<file path="config.mk">
export PLATFORM = asap7
export DESIGN_NAME = scarv_soc_bram_bridge
export DESIGN_NICKNAME = d
export VERILOG_FILES = /design/src/rtl/scarv_soc_mem_pkg.sv /design/src/rtl/scarv_soc_rsp_fifo.sv /design/src/rtl/scarv_soc_bram_bridge.sv
export SDC_FILE = /design/constraint.sdc
export NUM_CORES = 1
export LEC_CHECK = 0
export ABC_AREA = 0
export ABC_CLOCK_PERIOD_IN_PS = 320
export BUFFER_PORTS_ARGS = -buffer_cell BUFx2_ASAP7_75t_R
export CORE_MARGIN = 2
export CORE_UTILIZATION = 50
export CORNER = WC
export DETAILED_ROUTE_END_ITERATION = 6
export PLACE_DENSITY = 0.79
export SYNTH_ARGS = -nofsm -noshare
export SYNTH_HDL_FRONTEND = slang
export SYNTH_SLANG_ARGS = --single-unit
</file>
<file path="constraint.sdc">
# times in ps, capacitances in fF
create_clock -name g_clk -period 320 [get_ports g_clk]
set_input_delay 16 -clock g_clk [delete_from_list [all_inputs] [get_ports g_clk]]
set_output_delay 16 -clock g_clk [all_outputs]
set_load 5 [all_outputs]
</file>
<file path="src/rtl/scarv_soc_mem_pkg.sv">
// Shared definitions for the SoC memory bus bridges: response entry layout
// and response FIFO sizing.
package scarv_soc_mem_pkg;

  localparam int RSP_DEPTH = 4;
  localparam int RSP_PTR_W = $clog2(RSP_DEPTH);
  localparam int RSP_CNT_W = RSP_PTR_W + 1;

  localparam logic [31:0] ERR_DATA = 32'h0;

  typedef struct packed {
    logic        err;
    logic [31:0] data;
  } rsp_t;

  localparam int RSP_W = $bits(rsp_t);

endpackage

</file>
<file path="src/rtl/scarv_soc_rsp_fifo.sv">
// Small in-order response FIFO shared by the bus bridges; head is valid
// whenever count is non-zero.
module scarv_soc_rsp_fifo
  import scarv_soc_mem_pkg::*;
(
  input  logic                 g_clk,
  input  logic                 g_resetn,
  input  logic                 push,
  input  rsp_t                 push_data,
  input  logic                 pop,
  output rsp_t                 head,
  output logic [RSP_CNT_W-1:0] count
);

  rsp_t                 mem [RSP_DEPTH];
  logic [RSP_PTR_W-1:0] wr_ptr;
  logic [RSP_PTR_W-1:0] rd_ptr;
  logic                 do_pop;

  assign do_pop = pop && (count != '0);
  assign head   = mem[rd_ptr];

  always_ff @(posedge g_clk or negedge g_resetn) begin
    if (!g_resetn) begin
      wr_ptr <= '0;
      rd_ptr <= '0;
      count  <= '0;
    end else begin
      // The grant logic upstream keeps a push from ever landing on a full FIFO.
      assert (!(push && count == RSP_CNT_W'(RSP_DEPTH)));
      if (push)   wr_ptr <= wr_ptr + 1'b1;
      if (do_pop) rd_ptr <= rd_ptr + 1'b1;
      case ({push, do_pop})
        2'b10:   count <= count + 1'b1;
        2'b01:   count <= count - 1'b1;
        default: count <= count;
      endcase
    end
  end

  always_ff @(posedge g_clk) begin
    if (push) mem[wr_ptr] <= push_data;
  end

endmodule

</file>
<file path="src/rtl/scarv_soc_bram_bridge.sv">
// Bus initiator onto one BRAM port: window decode, one-cycle read capture
// and an in-order response FIFO that throttles the grant.
module scarv_soc_bram_bridge
  import scarv_soc_mem_pkg::*;
#(
  parameter  logic [31:0] BASE  = 32'h0000_0000,
  parameter  int unsigned DEPTH = 1024,
  localparam int          LW    = $clog2(DEPTH)
) (
  input  logic          g_clk,
  input  logic          g_resetn,
  input  logic          mem_req,
  output logic          mem_gnt,
  input  logic          mem_wen,
  input  logic [3:0]    mem_strb,
  input  logic [31:0]   mem_wdata,
  input  logic [31:0]   mem_addr,
  output logic          mem_recv,
  input  logic          mem_ack,
  output logic          mem_error,
  output logic [31:0]   mem_rdata,
  output logic          bram_en,
  output logic [3:0]    bram_wen,
  output logic [LW-1:0] bram_addr,
  output logic [31:0]   bram_wdata,
  input  logic [31:0]   bram_rdata
);

  localparam int OCC_W = RSP_CNT_W + 1;

  logic [31:0]          offset_p0;
  logic                 in_range_p0;
  logic                 accept_p0;
  logic [OCC_W-1:0]     occupancy;
  logic [RSP_CNT_W-1:0] count;
  rsp_t                 head;
  rsp_t                 push_data;
  logic                 pop;

  logic                 vld_p1;
  logic                 err_p1;
  logic                 wr_p1;

  // Stage 0: decode and drive the BRAM port combinationally.
  // Unsigned subtraction makes addresses below BASE wrap high and miss.
  assign offset_p0   = mem_addr - BASE;
  assign in_range_p0 = offset_p0 < 32'(DEPTH);

  // Every accepted request reserves a FIFO slot, including the one in flight.
  assign occupancy = {1'b0, count} + {{RSP_CNT_W{1'b0}}, vld_p1};
  assign mem_gnt   = occupancy < OCC_W'(RSP_DEPTH);
  assign accept_p0 = mem_req && mem_gnt;

  assign bram_en    = accept_p0 && in_range_p0;
  assign bram_wen   = (bram_en && mem_wen) ? mem_strb : 4'b0000;
  assign bram_addr  = {offset_p0[LW-1:2], 2'b00};
  assign bram_wdata = mem_wdata;

  // Stage 1: one-cycle wait for the registered BRAM read data.
  always_ff @(posedge g_clk or negedge g_resetn) begin
    if (!g_resetn) vld_p1 <= 1'b0;
    else           vld_p1 <= accept_p0;
  end

  always_ff @(posedge g_clk) begin
    if (accept_p0) begin
      err_p1 <= !in_range_p0;
      wr_p1  <= mem_wen;
    end
  end

  // Write and error responses carry zero data; read-during-write data is dropped.
  assign push_data.err  = err_p1;
  assign push_data.data = (err_p1 || wr_p1) ? ERR_DATA : bram_rdata;

  // Stage 2: queued responses, in accept order.
  assign pop = mem_recv && mem_ack;

  scarv_soc_rsp_fifo u_rsp_fifo (
    .g_clk     (g_clk),
    .g_resetn  (g_resetn),
    .push      (vld_p1),
    .push_data (push_data),
    .pop       (pop),
    .head      (head),
    .count     (count)
  );

  assign mem_recv  = (count != '0);
  assign mem_error = mem_recv ? head.err  : 1'b0;
  assign mem_rdata = mem_recv ? head.data : 32'h0;

endmodule
</file>
Word level (Yosys, flattened, before mapping)
Memory sizes are Yosys's and may differ from the RTL's.
Cells that the tools add are included.
- reductions and logical operators: 9
- equal/unequal tests: 2
- muxes and demuxes: 7
- magnitude comparators: 2
- add/sub/neg operators: 5
- operators by type and width (kind ; number):
    $mux W32 ; 2
    $lt A32 B11 Y1 const B ; 1
    $pmux W3 S2 ; 1
    $logic_and A1 B1 Y1 ; 5
    $add A2 B1 Y2 const B ; 2
    $add A3 B1 Y4 ; 1
    $lt A4 B3 Y1 const B ; 1
    $mux W4 ; 1
    $add A3 B1 Y3 const B ; 1
    $mux W1 ; 3
    $reduce_bool A3 Y1 ; 1
    $sub A3 B1 Y3 const B ; 1
    $eq A2 B1 Y1 const B ; 1
    $eq A2 B2 Y1 const B ; 1
    $reduce_bool A2 Y1 ; 1
    $logic_not A1 Y1 ; 1
    $logic_or A1 B1 Y1 ; 1
- memories: 1
- flip-flop bits (word level): 10
- word-level logic and storage cells: 32
- bits in writable memories: 132
- output and inout port bits: 82
- input port bits: 105
- memory list (memory ; depth ; width ; rd ports ; clocked after memory_dff ; write ports ; line ; text):
    u_rsp_fifo.mem ; 4 ; 33 ; 1 ; 0 ; 1 ; scarv_soc_rsp_fifo.sv:15 ; rsp_t mem [RSP_DEPTH];

Depth between registers and ports, before layout
Gate-level depths: netlist of the first run.
- depth after elaboration: 6
- mapped depth: 6
- mapped depth without buffers: 4

Modules after synthesis
Synthesis of the first run repeated with hierarchy kept, for this count alone.
- cells, all modules: 874
- area total of the unflattened synthesis: 105.953 µm²
- by module, submodules not included (module ; area each (µm²) ; sequential area each (µm²) ; instances ; cells each):
    scarv_soc_rsp_fifo ; 92.277 ; 41.145 ; 1 ; 721
    scarv_soc_bram_bridge ; 13.676 ; 0.962 ; 1 ; 153

Worst setup path after synthesis of the first run
OpenSTA, ideal clock, no wires.
- path type: register to register
- start point: register vld_p1
- end point: memory u_rsp_fifo.mem[2][23] (netlist name)
- path slack: -34.0 ps
- library setup time: 28.3 ps
- stages on the path, launching flop included: 7
- period minus slack after synthesis: 354.0 ps
- data arrival time: 325.7 ps
- required time: 291.7 ps
- path buffers: 3
- path through: DFFASRHQNx1 > BUFx6f > OR3x1 > BUFx6f > BUFx6f > NAND2x1 > OA21x2
- cells in the longest elaborated chain, start to end: 2
- ends and longest elaborated chain (item ; line ; text):
    start: declaration ; scarv_soc_bram_bridge.sv:40 ; logic vld_p1;
    start signal: assignment ; scarv_soc_bram_bridge.sv:62 ; else vld_p1 <= accept_p0;
    $mux W1 ; scarv_soc_rsp_fifo.sv:42 ; if (push) mem[wr_ptr] <= push_data;
    $mux W1 (implied by the code) ; scarv_soc_rsp_fifo.sv:42 ;
    end: declaration ; scarv_soc_rsp_fifo.sv:15 ;
No other way between the ends.

Worst setup path after layout of the first run
- start point: register u_rsp_fifo.rd_ptr[0]
- end point: output mem_rdata[0]
- cells in the longest elaborated chain, start to end: 2
- ends and longest elaborated chain (item ; line ; text):
    start: declaration ; scarv_soc_rsp_fifo.sv:17 ; logic [RSP_PTR_W-1:0] rd_ptr;
    start signal: assignment ; scarv_soc_rsp_fifo.sv:32 ; if (do_pop) rd_ptr <= rd_ptr + 1'b1;
    $mem_v2 Z4 W33 ; - ;
    $mux W32 ; scarv_soc_bram_bridge.sv:91 ; assign mem_rdata = mem_recv ? head.data : 32'h0;
    end: declaration ; scarv_soc_bram_bridge.sv:21 ; output logic [31:0] mem_rdata,
No other way between the ends.

==> metrics, run 1 <==
failing checks setup timing; setup ws final -169 ps; final setup violation count 176; wire length on M3 1.45 mm; depth of the worst hold-timing path 5; Skew-Pair Late Insertion Delay 128 ps; slowest stage delay, CP 92 ps; crit path kind reg -> out; MaxCap Viol Count 0; pwr dens 19800 nW/um^2; flop-to-flop setup slack -70 ps; Ys Warns 1; Seq/Total Area, Yosys 41.1%; initial DRC count 159; final cell count without fillers 1170; hold wc startpoint bram_rdata[28]; Final period util 153%; Simple-Gate Fraction of Synth Area 22.9%; HPWL Detailed 1.39 mm; main combinational cell family by area after synthesis compound AO/OA/AOI/OAI gates; leading area contributor after synthesis DFFHQNx1; Worst Hold Class in -> reg; total inserted antenna cells 0; Main synth FF type DFFHQNx1; CP Cell Sequence BUFx6f > BUFx12f > BUFx12f > NAND2x1 > OA211x2 > OA21x2 > BUFx6f; global-route wire length before repair 3.43 mm; run status complete, but fails checks; Avg Cell Area, Syn 0.123 um^2; clock slew at reported path FFs 26 ps; XOR/XNOR Fraction of Synth Area 0.782%; worst endpoint required time 304 ps; Hold Vio Cnt, Final 0; Num CTS Buffers 17; Layout Area Growth over Synthesis 43.6%; pin count of the biggest net entering global routing 35; CP Launch Type flop; Initial Utilization 51.2%; synthesized area 103 um^2; Compound-Gate Fraction of Synth Area 23.8%; most common cell in the netlist NAND2x1; total gr overflow 0; DP Cell Count 995; Worst path slowest cell DFFASRHQNx1; routed len/inst 2.40 um; Root Driver BUFx4; I/O pins 187; die footprint 336 um^2; FF+latch count, synth 142; Synth top cells by count NAND2x1, DFFHQNx1, OA21x2, BUFx2, INVx1; GRT Overall Usage 7.79%; worst hold slack 5.81 ps; area share of fa/ha/maj cells after synthesis 0%; Final #Nets 1158; reg2reg end u_rsp_fifo.mem[2][14]$_DFFE_PP_; Post-Syn Instances 836; crit path capture type primary output; Crit path depth 7; Vias/cell 7.09; Worst-Margin Slew 103 ps; # rows 52; drt total wl 2.80 mm; clk buf depth 2; post-synth cell types 25; relative slew slack 67.7%; Port Buf Inserts 102; die height 18.3 um; fmax 2040 MHz; DRC violations left 0; WHS Endpoint u_rsp_fifo.mem[1][28]$_DFFE_PP_; Slew Limit Fails 0; fin crit period 489 ps; Leakage 2260 nW; top post-synthesis cells by area DFFHQNx1, NAND2x1, OA21x2, OA211x2, BUFx2; Buf/Inv on CP 4; Fin Setup TNS -11738 ps; worst vdd ir 7440 uV; Die W 18.3 um; clock tree sinks 142; Max FO, Critical Path 7; Placer Congestion 0.545; clk_skew 10.7 ps; depth of the most critical reg-to-reg path 6; DR WL M4 353 um; FF-to-FF Start vld_p1$_DFF_PN0_; vias in the first global route 6918; htree depth 4; PnR Total Power 2.91 mW; ys async rst share 5.63%; core area 200 um^2; fillers 758; share of cells above drive strength 1 58.7%; Antenna Nets Post-Route 0; CTS tree built; M2 WL 912 um; WP data arrival 473 ps; DRT Pass-1 Iters 4; via count 8300; unrepaired setup endpoints after global routing true; Yosys top cell area share 38.1%; CP delay by family, top buffers and inverters
[how the worst max path moves through the flow]
stage | from | endpoint | slack [ps]
floorplan | vld_p1$_DFF_PN0_ | u_rsp_fifo.mem[2][23]$_DFFE_PP_ | -31
global placement | vld_p1$_DFF_PN0_ | bram_wen[2] | -28
detailed placement | vld_p1$_DFF_PN0_ | u_rsp_fifo.mem[0][26]$_DFFE_PP_ | -32
CTS | u_rsp_fifo.rd_ptr[0]$_DFFE_PN0P_ | mem_rdata[0] | -163
global route | u_rsp_fifo.rd_ptr[0]$_DFFE_PN0P_ | mem_rdata[0] | -180
finish | u_rsp_fifo.rd_ptr[0]$_DFFE_PN0P_ | mem_rdata[0] | -169
[final cells by class]
type	count	area [um^2]	share of cell area (%)
multi-input combinational	511	55.9	37.9
sequential	142	42.1	28.6
timing repair buffer	294	35.8	24.3
clock buffer	22	5.32	3.61
inverter	77	3.46	2.35
tap	104	3.03	2.06
clock inverter	10	1.20	0.812
tie	10	0.437	0.297
[flip-flops by register name, indices dropped and copies added, names as in the netlist]
| name | count |
|---|---|
| u_rsp_fifo.mem | 132 |
| u_rsp_fifo.count | 3 |
| u_rsp_fifo.rd_ptr | 2 |
| u_rsp_fifo.wr_ptr | 2 |
| err_p1 | 1 |
| vld_p1 | 1 |
| wr_p1 | 1 |
[worst register-to-register path: cells and delay by family (launching register included)]
family / cells / stage delay (ps)
flops: 1 / 96
buf+inv: 3 / 120
compound gates: 1 / 35
simple gates: 2 / 117
[per-layer routing]
metal	part of all wire (%)	global-route usage, %
M4	13	3.86
M5	3.2	2.32
M6	0.036	0.108
M3	52	15.7
M7	0	0
M2	33	16.1
[stage by stage]
| step | setup WS [ps] | utilization, % | cell area, um^2 |
|---|---|---|---|
| floorplan | -31.5 | - | 105 |
| global placement | -28.1 | 55.7 | 112 |
| detailed placement | -32.2 | 55.7 | 112 |
| CTS | -163 | 64.4 | 129 |
| global route | -180 | 73.6 | 147 |
| finish | -169 | 73.6 | 147 |
[repair_timing]
item                                    CTS  global route
setup buffers                            12            24
endpoints found under the setup margin  174           175
endpoints found under the hold margin   144             0
hold buffers                             78             0
resized for setup                        80           328
pin swaps                                 5            12
cloned                                    9            30
[cells in the final DEF, fill, tap and decap left out, types with 6 or more instances in the layout]
cell         synthesis  layout
OR4x1                6       6
AND2x4               0       6
BUFx12f              0      46
BUFx2               88     149
AO21x1              67      67
OA211x2             66      66
BUFx10               0      17
AND3x1              39      37
NAND2x2              0      58
NOR2x2               0      50
OA21x2             102     102
BUFx4f               2      13
BUFx6f               5      66
NOR2x1              69      19
NAND2x1            135      77
BUFx3               10      19
INVx1               77      74
DFFHQNx1           134     132
TIEHIx1              1       8
DFFASRHQNx1          8       8
[kinds of logic after synthesis]
family	count (synthesis)
flops	142
buf+inv	182
compound gates	239
other cells	2
simple gates	266
xor+xnor	5
[report_power, final]
part,internal (mW),switching (mW)
combinational,0.946,0.734
sequential,0.628,0.120
clock,0.296,0.184
No activity file was read; power rests on OpenSTA's default activity.
==> inputs of run 2 (changes only) <==
PLACE_DENSITY = 0.78   (was 0.79)
==> run 2 against run 1 <==
  * Clock-buffer cell count up 5
  * Flip-flop and latch count stayed put
  * The run still ends with setup timing unresolved
  * Cell count fell by 1.2%
  * Maximum frequency up 2.6%
  * Largest power group unchanged
  * Largest cell class unchanged
==> metrics, run 2 (same netlist as run 1, synthesis figures left out) <==
total inserted antenna cells 0 (unchanged); run status complete, but fails checks; fmax 2100 MHz (+2.6%); Die W 18.3 um (unchanged); Final period util 149% (-3.8 points); Port Buf Inserts 102 (unchanged); Worst Hold Class in -> reg; M2 WL 878 um (-3.7%); CTS tree built; Initial Utilization 51.2% (unchanged); commonest non-fill, non-tap cell in the layout BUFx2; Top cell by count, worst path BUFx6f; Max FO, Critical Path 13 (+6); most frequent cells in the layout BUFx2, DFFHQNx1, OA21x2; fin crit period 477 ps (-12.2 ps); clock slew at reported path FFs 24 ps (-2 ps); Skew-Pair Late Insertion Delay 125 ps (-3 ps); Num CTS Buffers 17 (unchanged); Worst-Margin Slew 95.1 ps (-8.13 ps); I/O pins 187 (unchanged); slowest stage delay, CP 94 ps (+2 ps); pre-CTS setup slack -31.2 ps (+1.04 ps); Final #Nets 1144 (-1.2%); clock tree sinks 142 (unchanged); total gr overflow 0 (unchanged); Placer Congestion 0.544 (-0.17%); via count 8009 (-3.5%); Fin Setup TNS -12785 ps (-1048 ps); global-route wire length before repair 3.69 mm (+7.4%); die footprint 336 um^2 (unchanged); Vias/cell 6.93 (-2.3%); core area 200 um^2 (unchanged); pin count of the biggest net entering global routing 26 (-26%); initial DRC count 158 (-0.63%); share of cells above drive strength 1 56.8% (-1.9 points); worst endpoint required time 304 ps (about the same); Root Driver BUFx4; WP data arrival 461 ps (-12 ps); routed len/inst 2.23 um (-6.8%); crit path capture type primary output; drt total wl 2.58 mm (-7.9%); clk buf depth 2 (unchanged); Slew Limit Fails 0 (unchanged); Antenna Nets Post-Route 0 (unchanged); worst vdd ir 6040 uV (-19%); # rows 52 (unchanged); flop-to-flop setup slack -72 ps (-3 ps); PnR Total Power 2.73 mW (-6.1%); Layout Area Growth over Synthesis 38.7%; DRC violations left 0 (unchanged); CP Cell Sequence BUFx6f > BUFx6f > NAND2x1 > OA211x2 > OA21x2 > BUFx2; MaxCap Viol Count 0 (unchanged); die height 18.3 um (unchanged); setup ws final -157 ps (+12.2 ps); vias in the first global route 7230 (+4.5%); GRT Overall Usage 8.40% (+0.61 points); HPWL Detailed 1.40 mm (+0.53%); Worst path slowest cell DFFASRHQNx1; placed inst area 112 um^2 (about the same); Leakage 2150 nW (-4.8%); clk_skew 8.56 ps (-2.10 ps); max reg flops 132 (unchanged); Top reg by flops u_rsp_fifo.mem; crit path kind reg -> out; relative slew slack 70.3% (+2.5 points); CP Launch Type flop; unrepaired setup endpoints after global routing true; Hold Vio Cnt, Final 0 (unchanged); htree depth 4 (unchanged); final setup violation count 178 (+1.1%); wire length on M3 1.30 mm (-10%); failing checks setup timing; Regs by FF count u_rsp_fifo.mem (132), u_rsp_fifo.count (3); post-route cell area 142 um^2 (-3.5%); DRT Pass-1 Iters 4 (unchanged); pwr dens 19200 nW/um^2 (-2.7%); DR WL M4 312 um (-12%)
run 2: cell types whose count changed in the layout (fill, tap and decap cells not counted), moves of 3 or more:
cell     previous run  this run
BUFx3              19        16
INVx5               4         1
NOR2x2             50        34
BUFx12f            46        36
NOR2x1             19        35
BUFx4f             13         5
BUFx2             149       160
run 2: layer usage:
metal	track usage [%]	share of wire, %	vias up
M1	-	-	3100
M2	18.1	34	4218
M3	17.1	50	524
M4	3.06	12	143
M5	2.44	3.4	24
M6	0.198	0.12	0
M7	0	0	-
run 2: final cells by class:
| type | instances | area (um^2) |
|---|---|---|
| clock inverter | 5 | 0.437 |
| tie | 10 | 0.437 |
| tap | 104 | 3.03 |
| inverter | 77 | 3.44 |
| sequential | 142 | 42.1 |
| clock buffer | 27 | 5.22 |
| multi-input combinational | 510 | 54.8 |
| fill | 841 | 58.0 |
| timing repair buffer | 281 | 32.7 |
run 2: what timing repair did:
action / CTS / global route
setup endpoints to repair: 172 / 180
gates cloned: 18 / 10
resized for setup: 148 / 218
endpoints found under the hold margin: 143 / 2
pin swaps: 5 / 7
hold buffers: 76 / 2
setup buffers: 19 / 23
run 2: final timing paths:
kind,depth (start not counted),endpoint,start
worst max-delay path,6,mem_rdata[10],u_rsp_fifo.rd_ptr[0]$_DFFE_PN0P_
worst min-delay path,5,u_rsp_fifo.mem[1][21]$_DFFE_PP_,bram_rdata[21]
worst max register to register,8,u_rsp_fifo.mem[0][16]$_DFFE_PP_,vld_p1$_DFF_PN0_
worst min register to register,2,u_rsp_fifo.mem[2][30]$_DFFE_PP_,u_rsp_fifo.mem[2][30]$_DFFE_PP_
max in group asynchronous,7,u_rsp_fifo.wr_ptr[0]$_DFFE_PN0P_,g_resetn
min in group asynchronous,7,u_rsp_fifo.count[2]$_DFFE_PN0P_,g_resetn
run 2: power breakdown:
group	internal (mW)	switching (mW)	leakage, nW
logic	0.860	0.685	1630
registers	0.628	0.125	399
clock network	0.268	0.163	113
total	1.76	0.973	2150
run 2: critical path: cells and delay by family, from the launching register on:
family          cells  cell delay (ps)
compound gates      2               90
buf+inv             3              131
flops               1               94
simple gates        1               17
run 2: metrics by stage:
| stage | util (%) | hold slack (ps) | std cells |
|---|---|---|---|
| after floorplan | - | -12.2 | 844 |
| after global placement | 55.7 | 20.0 | 995 |
| after detailed placement | 55.7 | 20.5 | 995 |
| after CTS | 65.8 | 0.759 | 1140 |
| after global routing | 71.0 | 5.64 | 1156 |
| final | 71.0 | 9.64 | 1156 |
==> inputs of run 3 (changes only) <==
CORE_ASPECT_RATIO = 1.4   (was default)
==> run 3 against run 2 <==
  * Clock skew decreased by 1.6 ps
  * Cell count increased by 2.9%
  * The flow still finishes with violations (setup timing)
  * Die area increased by 0.49%
  * Global-route usage increased by 0.082 points
  * Critical endpoint is now mem_rdata[22]
  * Critical path depth increased by 1
  * Via count increased by 3.4%
  * Flip-flop and latch count unchanged
  * Register-to-register slack improved by 22 ps
  * Combinational power increased by 5%
  * Sequential power about the same
  * Sequential share of layout area decreased by 0.44 points
==> metrics, run 3 (same netlist as run 1, synthesis figures left out) <==
WP data arrival 459 ps (-2 ps); crit path kind reg -> out; Initial Utilization 50.9% (-0.36 points); final core utilization 71.6% (+0.56 points); CTS tree built; CP Launch Type flop; fmax 2100 MHz (+0.35%); reg2reg end u_rsp_fifo.mem[0][7]$_DFFE_PP_; total gr overflow 0 (unchanged); share of cells above drive strength 1 56.3% (-0.51 points); DRT Pass-1 Iters 4 (unchanged); relative slew slack 70.8% (+0.47 points); pin count of the biggest net entering global routing 31 (+19%); Worst-Margin Slew 93.6 ps (-1.50 ps); HPWL Detailed 1.43 mm (+1.9%); core area 202 um^2 (+0.71%); commonest non-fill, non-tap cell in the layout BUFx2; via count 8281 (+3.4%); Hold Vio Cnt, Final 0 (unchanged); depth of the worst hold-timing path 5 (unchanged); most frequent cells in the layout BUFx2, DFFHQNx1, OA21x2; post-route cell area 144 um^2 (+1.5%); I/O pins 187 (unchanged); DP Cell Count 1022 (+2.7%); flop-to-flop setup slack -50 ps (+22 ps); Final period util 148% (-0.51 points); fin crit period 475 ps (-1.65 ps); placed inst area 113 um^2 (+0.91%); vias in the first global route 7518 (+4.0%); final setup violation count 170 (-4.5%); worst endpoint required time 304 ps (about the same); Max FO, Critical Path 5 (-8); global-route wire length before repair 3.71 mm (+0.52%); fillers 842 (+0.12%); DRC violations left 0 (unchanged); Layout Area Growth over Synthesis 40.7%; pwr dens 19400 nW/um^2 (+1.1%); unrepaired setup endpoints after global routing true; PnR Total Power 2.80 mW (+2.6%); FF-to-FF Start vld_p1$_DFF_PN0_; clock slew at reported path FFs 23 ps (about the same); worst hold slack 8.46 ps (-1.18 ps); Skew-Pair Late Insertion Delay 124 ps (about the same); clk buf depth 2 (unchanged); Final #Nets 1158 (+1.2%); Antenna Nets Post-Route 0 (unchanged); clk_skew 7.00 ps (-1.55 ps); GRT Overall Usage 8.48% (+0.082 points); max reg flops 132 (unchanged); worst vdd ir 6800 uV (+13%); Die W 16.1 um (-12%); failing checks setup timing; Leakage 2150 nW (+0.17%); die footprint 337 um^2 (+0.49%); WHS Endpoint u_rsp_fifo.mem[1][1]$_DFFE_PP_; Vias/cell 6.96 (+0.53%); Worst Hold Class in -> reg; depth of the most critical reg-to-reg path 6 (-2); crit path capture type primary output; Regs by FF count u_rsp_fifo.mem (132), u_rsp_fifo.count (3); setup ws final -155 ps (+1.65 ps); Num CTS Buffers 17 (unchanged); htree depth 4 (unchanged); Slew Limit Fails 0 (unchanged); run status complete, but fails checks; Placer Congestion 0.524 (-3.7%); routed len/inst 2.29 um (+2.6%); MaxCap Viol Count 0 (unchanged); Top reg by flops u_rsp_fifo.mem; hold wc startpoint bram_rdata[1]; total inserted antenna cells 0 (unchanged); # rows 62 (+19%); die height 20.9 um (+14%); Port Buf Inserts 102 (unchanged); Root Driver BUFx4; initial DRC count 137 (-13%); final cell count without fillers 1189 (+2.9%); clock tree sinks 142 (unchanged); drt total wl 2.72 mm (+5.5%)
## run 3: cell count changes in the layout (fill, tap and decap cells not counted), sizes merged
cell  before  now
BUF      308  321
## run 3: worst max path at each step
| stage | startpoint | endpoint | cells after the start |
|---|---|---|---|
| after global placement | u_rsp_fifo.rd_ptr[0]$_DFFE_PN0P_ | mem_rdata[31] | 6 |
| final | u_rsp_fifo.rd_ptr[0]$_DFFE_PN0P_ | mem_rdata[22] | 7 |
| after floorplan | vld_p1$_DFF_PN0_ | u_rsp_fifo.mem[2][23]$_DFFE_PP_ | 6 |
| after global routing | u_rsp_fifo.rd_ptr[0]$_DFFE_PN0P_ | mem_rdata[22] | 7 |
| after detailed placement | vld_p1$_DFF_PN0_ | u_rsp_fifo.mem[3][13]$_DFFE_PP_ | 5 |
| after CTS | u_rsp_fifo.rd_ptr[0]$_DFFE_PN0P_ | mem_error | 6 |
## run 3: layout make-up
class | instances | area [um^2] | area share (%)
repair buffers | 295 | 35.0 | 24.2
clock buffers | 26 | 5.19 | 3.60
tie cells | 10 | 0.437 | 0.303
flip-flops and latches | 142 | 42.1 | 29.2
clock inverters | 5 | 0.437 | 0.303
inverters | 77 | 3.44 | 2.38
well taps | 124 | 3.62 | 2.51
multi-input cells | 510 | 54.1 | 37.5
## run 3: routing by layer
metal / track usage, % / part of all wire (%) / vias to the layer above / routed length (um)
M5: 2.63 / 3.7 / 6 / 102
M4: 3.29 / 12 / 155 / 314
M3: 18.7 / 53 / 556 / 1440
M7: 0 / 0 / - / 0
M2: 16.3 / 32 / 4437 / 865
M6: 0.0543 / 0 / 0 / 0
M1: - / - / 3127 / -
## run 3: critical path, cell delays in order, from the launching register on
cell and delay [ps]:
DFFASRHQNx1 87, BUFx6f 36, BUFx6f 32, BUFx6f 28, NAND2x1 14, OA211x2 61
OA21x2 39, BUFx3 36
## run 3: report_power, final
| group | leakage, nW | internal [mW] | switching, mW |
|---|---|---|---|
| logic | 1640 | 0.912 | 0.705 |
| registers | 399 | 0.628 | 0.123 |
| clock network | 113 | 0.268 | 0.165 |
## run 3: what timing repair did
item                                    in CTS  in global routing
cloned                                      18                 16
setup buffers                               20                 16
hold endpoints to repair                   144                  1
pin swaps                                    8                  4
hold buffers                                76                  1
gates resized for setup                    170                206
endpoints found under the setup margin     174                175
## run 3: metrics by stage
| stage | setup slack, ps | TNS (ps) |
|---|---|---|
| floorplan | -31.5 | -930 |
| global placement | -24.6 | -2387 |
| detailed placement | -26.5 | -2752 |
| CTS | -161 | -7506 |
| global route | -170 | -10276 |
| finish | -155 | -9331 |
